`src/rtl/game_flow_ctrl.sv`:
```
// Game-flow controller: tracks lives and sequences INIT/GAME/PAUSE/RESUME/OVER/WON,
// driving the sprite/map reset and motion-enable strobes from the state register.
module game_flow_ctrl #(
    parameter int NUM_GHOSTS    = 2,
    parameter int LIVES         = 3,
    parameter int RESUME_CYCLES = 250000000,
    parameter int X_W           = 6,
    parameter int Y_W           = 5,
    parameter int PILL_W        = 10
) (
    input  logic                            CLOCK_50,
    input  logic                            reset_n,
    input  logic                            soft_reset,
    input  logic                            start,
    input  logic                            pause,
    input  logic [X_W-1:0]                  pac_x,
    input  logic [Y_W-1:0]                  pac_y,
    input  logic [NUM_GHOSTS*X_W-1:0]       ghost_x,
    input  logic [NUM_GHOSTS*Y_W-1:0]       ghost_y,
    input  logic [PILL_W-1:0]               pills_left,
    output logic [$clog2(LIVES+1)-1:0]      lives,
    output logic                            sprite_reset,
    output logic                            map_wr_reset,
    output logic                            ghost_enable,
    output logic                            pac_enable,
    output logic                            life_lost,
    output logic                            game_over,
    output logic                            game_won,
    output logic [2:0]                      state
);

    localparam int LIV_W = $clog2(LIVES + 1);
    localparam int CNT_W = (RESUME_CYCLES > 2) ? $clog2(RESUME_CYCLES) : 1;

    typedef enum logic [2:0] {
        ST_INIT   = 3'd0,
        ST_GAME   = 3'd1,
        ST_PAUSE  = 3'd2,
        ST_RESUME = 3'd3,
        ST_OVER   = 3'd4,
        ST_WON    = 3'd5
    } state_t;

    state_t             state_q, state_d;
    logic [LIV_W-1:0]   lives_q, lives_d;
    logic [CNT_W-1:0]   cnt_q, cnt_d;
    logic               life_lost_q, life_lost_d;
    logic               hit_s;
    logic               clear_s;

    // Collision: any ghost sharing Pac-Man's next grid cell.
    always_comb begin
        hit_s = 1'b0;
        for (int i = 0; i < NUM_GHOSTS; i++) begin
            hit_s = hit_s | ((ghost_x[i*X_W +: X_W] == pac_x) &&
                             (ghost_y[i*Y_W +: Y_W] == pac_y));
        end
    end

    assign clear_s = (pills_left == {PILL_W{1'b0}});

    // State, lives, resume counter and death pulse registers.
    always_ff @(posedge CLOCK_50 or negedge reset_n) begin
        if (!reset_n) begin
            state_q     <= ST_INIT;
            lives_q     <= LIV_W'(LIVES);
            cnt_q       <= {CNT_W{1'b0}};
            life_lost_q <= 1'b0;
        end else begin
            state_q     <= state_d;
            lives_q     <= lives_d;
            cnt_q       <= cnt_d;
            life_lost_q <= life_lost_d;
        end
    end

    // Next-state logic; GAME is left on the same edge as a collision, so one decrement per death.
    always_comb begin
        state_d     = state_q;
        lives_d     = lives_q;
        cnt_d       = cnt_q;
        life_lost_d = 1'b0;
        if (soft_reset) begin
            state_d = ST_INIT;
            lives_d = LIV_W'(LIVES);
        end else begin
            case (state_q)
                ST_INIT: begin
                    if (start) begin
                        state_d = ST_GAME;
                    end else begin
                        state_d = ST_INIT;
                    end
                end
                ST_GAME: begin
                    if (clear_s) begin
                        state_d = ST_WON;
                    end else if (hit_s) begin
                        life_lost_d = 1'b1;
                        if (lives_q <= LIV_W'(1)) begin
                            state_d = ST_OVER;
                            lives_d = {LIV_W{1'b0}};
                        end else begin
                            state_d = ST_RESUME;
                            lives_d = lives_q - LIV_W'(1);
                            cnt_d   = CNT_W'(RESUME_CYCLES - 1);
                        end
                    end else if (pause) begin
                        state_d = ST_PAUSE;
                    end else begin
                        state_d = ST_GAME;
                    end
                end
                ST_PAUSE: begin
                    if (!pause) begin
                        state_d = ST_GAME;
                    end else begin
                        state_d = ST_PAUSE;
                    end
                end
                ST_RESUME: begin
                    if (cnt_q == {CNT_W{1'b0}}) begin
                        state_d = ST_GAME;
                    end else begin
                        cnt_d = cnt_q - CNT_W'(1);
                    end
                end
                ST_OVER:  state_d = ST_OVER;
                ST_WON:   state_d = ST_WON;
                default:  state_d = ST_INIT;
            endcase
        end
    end

    // Output decode from the state register; RESUME keeps the map so eaten pills persist.
    always_comb begin
        sprite_reset = 1'b0;
        map_wr_reset = 1'b0;
        ghost_enable = 1'b0;
        pac_enable   = 1'b0;
        game_over    = 1'b0;
        game_won     = 1'b0;
        case (state_q)
            ST_INIT: begin
                sprite_reset = 1'b1;
                map_wr_reset = 1'b1;
            end
            ST_GAME: begin
                ghost_enable = 1'b1;
                pac_enable   = 1'b1;
            end
            ST_RESUME: sprite_reset = 1'b1;
            ST_OVER:   game_over    = 1'b1;
            ST_WON:    game_won     = 1'b1;
            default:   sprite_reset = 1'b0;
        endcase
    end

    assign lives     = lives_q;
    assign life_lost = life_lost_q;
    assign state     = state_q;

endmodule

```
`config.mk`:
```
export PLATFORM = ihp-sg13g2
export DESIGN_NAME = game_flow_ctrl
export DESIGN_NICKNAME = d
export VERILOG_FILES = /design/src/rtl/game_flow_ctrl.sv
export SDC_FILE = /design/constraint.sdc
export NUM_CORES = 1
export LEC_CHECK = 0
export BUFFER_PORTS_ARGS = -buffer_cell sg13g2_buf_4
export CAP_MARGIN = 20
export CORE_MARGIN = 24
export CORE_UTILIZATION = 40
export DETAILED_ROUTE_END_ITERATION = 6
export GPL_TIMING_DRIVEN = 1
export PLACE_DENSITY_LB_ADDON = 0.3
export SETUP_SLACK_MARGIN = 0.5
export SLEW_MARGIN = 10
export SYNTH_ARGS = -nofsm -noshare
export SYNTH_HDL_FRONTEND = slang
export SYNTH_SLANG_ARGS = --single-unit
```
`constraint.sdc`:
```
create_clock -name CLOCK_50 -period 1.8 [get_ports CLOCK_50]
set_input_delay 0.09 -clock CLOCK_50 [delete_from_list [all_inputs] [get_ports CLOCK_50]]
set_output_delay 0.09 -clock CLOCK_50 [all_outputs]
set_load 0.03 [all_outputs]
```
==> results.md, run 1 <==
* Vias at around 2,300
* 1st-pass router iterations at 4
* Die W at between 100 and 150 um
* Final setup fails at 0
* Max-fanout violation count at 0
* # IOs at 60
* Avg Vias per Cell at 6.02
* Worst setup margin at 0.385 ns
* WL per Instance at 26.0 um
* Max Clk Rate at slightly above 700 MHz
* Design Area, Final at between 5000 and 6000 um2
* Post-synth top cells: dfrbpq_1, o21ai_1, xor2_1
* PortBufs at 59
* LEAKAGE at 0.313 uW
* CP max FO at 5
* Setup Crit Path Kind: flop to flop
* Pwr/cell area at 334 nW/um2
* Share of post-route cells with drive strength above 1 at 0.286
* Worst setup SP type: flop
* Die Y-Extent at 150 um
* VDD IR max at just over 2 mV
* CP top delay family: simple AND/OR/NAND/NOR gates
* Vias in the first global route at 2,329
* CP arrival at 1.52 ns
* Skew-Pair Late Insertion Delay at approximately 0.22 ns
* CTS tree: built
* Largest cells by area after synthesis: dfrbpq_1, xor2_1, o21ai_1, a21o_1, a21oi_1
* DRC Markers at 0
* Final Hold Viols at 0
* Routed WL at 9.99 mm
* Largest net degree at the start of global routing at 9
* Placed inst area at 5000 um2
* Starting Density at 0.415
* First-iteration detailed-routing DRC count at 150
* CP Capture Type: flop
* Required time worst endpoint at 1.91 ns
* Worst path slowest cell: dfrbpq_2
* Fillers at 541
* Reg clk slew, reported paths at 0.04 ns
* Clock Tree Root: buf_4
* R2r setup slk at 0.38 ns
* Clk sinks at 34
* Post-DRT Antenna Nets at 0
* Crit path buf inv count at 3
* Hold_buf cts at 0
* Min cycle time layout at 1.42 ns
* Relative slew slack at 0.893
* Pre-CTS setup slack at around 0.19 ns
* TritonCTS buffer count at 9
* FF+latch count, synth at 34
* Top-area cell type share of the netlist area at 0.404
* Nets at between 400 and 500
* Htree depth at 3
* Max-cap viol count at 0
* Row cnt at 26
* Dominant synthesized flop cell: dfrbpq_1
* Multi-input gate area at around 2300 um2
* Yosys top cell by area: dfrbpq_1
* ANT cells at 0
* CP peak stage delay at 0.20 ns
* Sum Neg Setup Slack at 0 ns
* Slew @ Worst Pin at 0.268 ns
* Initial antenna violation count at 0
* Seq. cell area at roughly 1700 um2
* WL Metal4 at 501 um
* Core ar. at 9950 um2
* DIE AREA at 22,400 um2
* Gate Count Post-Synth at around 270
* RSZ-0062 raised after global routing: true
* Library cells used by synthesis at 29
* Pins Over Slew Limit at 0
* GRT overflow at 0
* Count leader, synth: dfrbpq_1
* Clk buf depth at 2
* Max layer used: Metal5
* Detail Placement HPWL at 7.40 mm
* Fin crit share at 0.786
* Total track usage at 0.0617
* RD Place Congestion at 0.487
* Tap Cells at 0
* Fin util at 0.560
* Area Overhead vs Synth at 35.0%
* Post-synth design cell area at 4130 um2
* Mapped Nets at 321
* Status: finished, final reports clean
* Worst Hold Class: input pin to flop
* Mapped Avg Cell Area at roughly 15 um2
* Synth Warn # at 1
* First-pass GRT wire length at 15.2 mm
* Metal2 Wirelength at 5.91 mm
* Sequential share of the synthesized area at 0.404
* Crit path top cell by count: buf_2
* Critical path, cell by cell: nor4_2 -> nand4_1 -> buf_2 -> buf_8 -> nor3_2 -> buf_2 -> and4_1 -> nor3_1 -> a21o_1
* Metal3 WL at 3.55 mm
* Clock skew at 0.00489 ns
-- metrics by stage --
step	std cells	power [uW]	hold slack [ns]
5_1_grt	384	1940	0.0184
3_5_place_dp	342	1460	0.267
4_1_cts	371	1860	0.0289
6_report	384	1860	0.0396
2_1_floorplan	273	1330	0.146
3_3_place_gp	342	1460	0.265
-- final cells by class --
| class | count | area share |
|---|---|---|
| Timing Repair Buffer | 106 | 0.242 |
| Inverter | 16 | 0.0156 |
| Clock buffer | 9 | 0.0235 |
| Sequential cell | 34 | 0.301 |
| Multi-Input combinational cell | 213 | 0.412 |
| Clock inverter | 6 | 0.00586 |
-- cell usage in the layout (no fill, tap or decap), types with 3 or more instances in the layout --
cell type,instances
a21o_1,15
nand2b_1,10
o21ai_1,32
nor4_2,5
buf_2,9
a221oi_1,7
or2_1,5
buf_8,7
a22oi_1,4
nand4_1,6
and2_1,6
a21oi_1,16
nor3_1,12
dfrbpq_1,29
inv_1,22
nor2_1,18
dfrbpq_2,5
nand3_1,5
nor4_1,5
nand2_1,17
buf_1,28
mux2_1,3
buf_4,71
and3_1,4
xor2_1,22
-- registers in the layout, summed over array words and instances, names as in the netlist --
name	flops
lives	2
life_lost	1
cnt_q	28
state	3
-- kinds of logic (layout without fill, tap and decap cells) --
logic type / count (synthesis) / count (layout) / share of synthesized area
AO/OA/AOI/OAI: 76 / 76 / 0.192
XOR/XNOR: 22 / 22 / 0.0774
flip-flops: 34 / 34 / 0.404
buffers and inverters: 26 / 137 / 0.0545
multiplexers: 3 / 3 / 0.0132
AND/OR/NAND/NOR: 112 / 112 / 0.259
-- report_power, final --
group | internal, uW | switching, uW
clock | 193 | 192
sequential | 1130 | 59.9
combinational | 156 | 132
total | 1470 | 384
-- final timing paths --
kind / start / to / cells after the start
worst min register to register: cnt_q[27] / cnt_q[27] / 2
max in group asynchronous: reset_n / lives[1] / 3
worst max register to register: cnt_q[10] / state[1] / 9
min in group asynchronous: reset_n / cnt_q[10] / 1
worst min-delay path: soft_reset / lives[1] / 2
worst max-delay path: cnt_q[10] / state[1] / 9
-- routing by layer --
metal | track usage | up-vias
Metal2 | 0.175 | 1019
Metal1 | - | 1215
Metal5 | 0 | -
Metal3 | 0.0811 | 76
Metal4 | 0.00208 | 2
-- what timing repair did --
item,in CTS,in global routing
setup buffers,14,13
gates resized for setup,26,9
setup endpoints to repair,29,29
pin swaps,12,18
Power figures use the tool's default switching activity.
==> inputs of run 2 (changes only) <==
clock period = 1.3 ns   (was 1.8 ns; I/O delays follow)
==> run 2 against run 1 <==
Net effect:
- the run now ends with setup timing unresolved
- non-clock buffer count up 57
- power up 44%
- via count up 9.9%
- first-iteration DRC count up 27%
- highest routed layer is now Metal4
- clock power up 38%
==> results.md, run 2 (same netlist as run 1, synthesis figures left out) <==
* Initial antenna violation count at 0
* PortBufs at 59
* Clk buf depth at 2
* CP Capture Type: flop
* Core ar. at 9950 um2
* Most frequent cells in the layout: buf_1, buf_4, o21ai_1, dfrbpq_1, xor2_1
* Min cycle time layout at 1.31 ns
* R2R Path Start: cnt_q[10]
* # IOs at 60
* Largest register FFs at 28
* 1st-pass router iterations at 4
* Row cnt at 26
* CP max FO at 6
* Metal3 WL at 4.27 mm
* Area Overhead vs Synth at 55.7%
* Max Clk Rate at 764 MHz
* Largest net degree at the start of global routing at 9
* Clk sinks at 34
* GRT overflow at 0
* FF-to-FF path depth at 9
* First-pass GRT wire length at 16.2 mm
* Routed WL at 10.8 mm
* Share of post-route cells with drive strength above 1 at 0.320
* Setup Crit Path Kind: flop to flop
* Final Hold Viols at 0
* Worst Hold Class: input pin to asynchronous set/reset pin
* Worst setup SP type: flop
* RD Place Congestion at between 0.5 and 0.6
* Fillers at 500
* Slew @ Worst Pin at 0.256 ns
* CTS tree: built
* Htree depth at 3
* Tap Cells at 0
* Max layer used: Metal4
* Avg Vias per Cell at slightly below 6
* Seq. cell area at around 1700 um2
* VDD IR max at 5.26 mV
* Pins Over Slew Limit at 0
* DIE AREA at 22,400 um2
* RSZ-0062 raised after global routing: true
* Pwr/cell area at 417 nW/um2
* Failing checks: setup timing
* Starting Density at 0.415
* Leading cell type in the layout, fill and taps excluded: buf_1
* Clock skew at 0.00687 ns
* Detail Placement HPWL at 7.96 mm
* LEAKAGE at between 0.2 and 0.3 uW
* Overall power at ~2700 uW
* Reg with most FFs: cnt_q
* Metal2 Wirelength at 6.08 mm
* Vias in the first global route at 2,523
* First-iteration detailed-routing DRC count at 191
* Nets at 485
* Fin crit share at 1.01
* Clock Tree Root: buf_4
* ANT cells at 0
* Reg clk slew, reported paths at 0.04 ns
* Total track usage at 0.0654
* Hold slack at 0.0491 ns
* Relative slew slack at 0.898
* Status: finished with violations
* Die Y-Extent at approximately 150 um
* WL Metal4 at a little over 400 um
* Die W at 150 um
* Multi-input gate area at 2410 um2
* Max-fanout violation count at 0
* R2R Path End: cnt_q[0]
* Post-DRT Antenna Nets at 0
* Required time worst endpoint at 1.40 ns
* Max-cap viol count at 0
* CP arrival at 1.41 ns
* Worst setup margin at -0.00851 ns
* DRC Markers at 0
* Final setup fails at 4
* Vias at 2,541
* Skew-Pair Late Insertion Delay at 0.23 ns
* R2r setup slk at -0.009 ns
* Pre-CTS setup slack at -0.0265 ns
* WL per Instance at 24.4 um
* TritonCTS buffer count at 9
-- run 2: changes by cell type in the layout (fill, tap and decap cells not counted), moves of 3 or more --
cell / previous run / this run
nand2_1: 17 / 13
nor4_1: 5 / 1
buf_8: 7 / 16
buf_4: 71 / 58
buf_1: 28 / 71
nand2_2: 2 / 6
buf_16: 0 / 6
nor4_2: 5 / 9
nor3_1: 12 / 9
a21oi_1: 16 / 11
a21oi_2: 1 / 6
nor3_2: 2 / 5
buf_2: 9 / 19
-- run 2: through the flow --
step,cell area (um2),setup TNS [ns],instances,util
final,6420,-0.0252,441,0.645
after detailed placement,5380,-0.154,383,0.541
after CTS,6100,-0.00152,418,0.613
after global routing,6420,-1.80,441,0.645
after floorplan,4220,0,273,-
after global placement,5380,0,383,0.541
-- run 2: what timing repair did --
item	4_1_cts	5_1_grt
pin swaps	23	27
endpoints found under the setup margin	40	42
gates resized for setup	51	21
hold buffers	0	2
setup buffers	20	21
hold endpoints to repair	0	2
-- run 2: area by class of cell --
class,instances,share of cell area
Multi-Input combinational cell,213,0.376
Sequential cell,34,0.261
Timing Repair Buffer,163,0.324
Clock inverter,6,0.00508
Clock buffer,9,0.0203
Inverter,16,0.0144
-- run 2: worst max path at each step --
| stage | start | endpoint | slack [ns] | cells after the start |
|---|---|---|---|---|
| CTS | cnt_q[8] | cnt_q[1] | -0.002 | 8 |
| global route | cnt_q[10] | cnt_q[1] | -0.1 | 8 |
| finish | cnt_q[10] | cnt_q[0] | -0.009 | 9 |
| detailed placement | cnt_q[10] | cnt_q[25] | -0.03 | 8 |
| floorplan | cnt_q[8] | cnt_q[24] | 0.03 | 6 |
| global placement | cnt_q[10] | cnt_q[12] | 0.01 | 8 |
-- run 2: metal layers --
metal | track usage | vias up
Metal1 | - | 1327
Metal2 | 0.175 | 1146
Metal3 | 0.0948 | 68
Metal4 | 0.00166 | 0
Metal5 | 0 | -
-- run 2: where the power goes --
group	switching [uW]	internal, uW
combinational	241	296
sequential	52.4	1560
clock	265	267
-- run 2: critical path, cell delays in order (launching register included) --
cell and delay, ns:
dfrbpq_2 0.19, nor4_2 0.17, nand4_1 0.12, buf_2 0.12
nor4_2 0.11, nand2b_2 0.15, buf_2 0.09, buf_8 0.07
buf_1 0.07, mux2_1 0.10
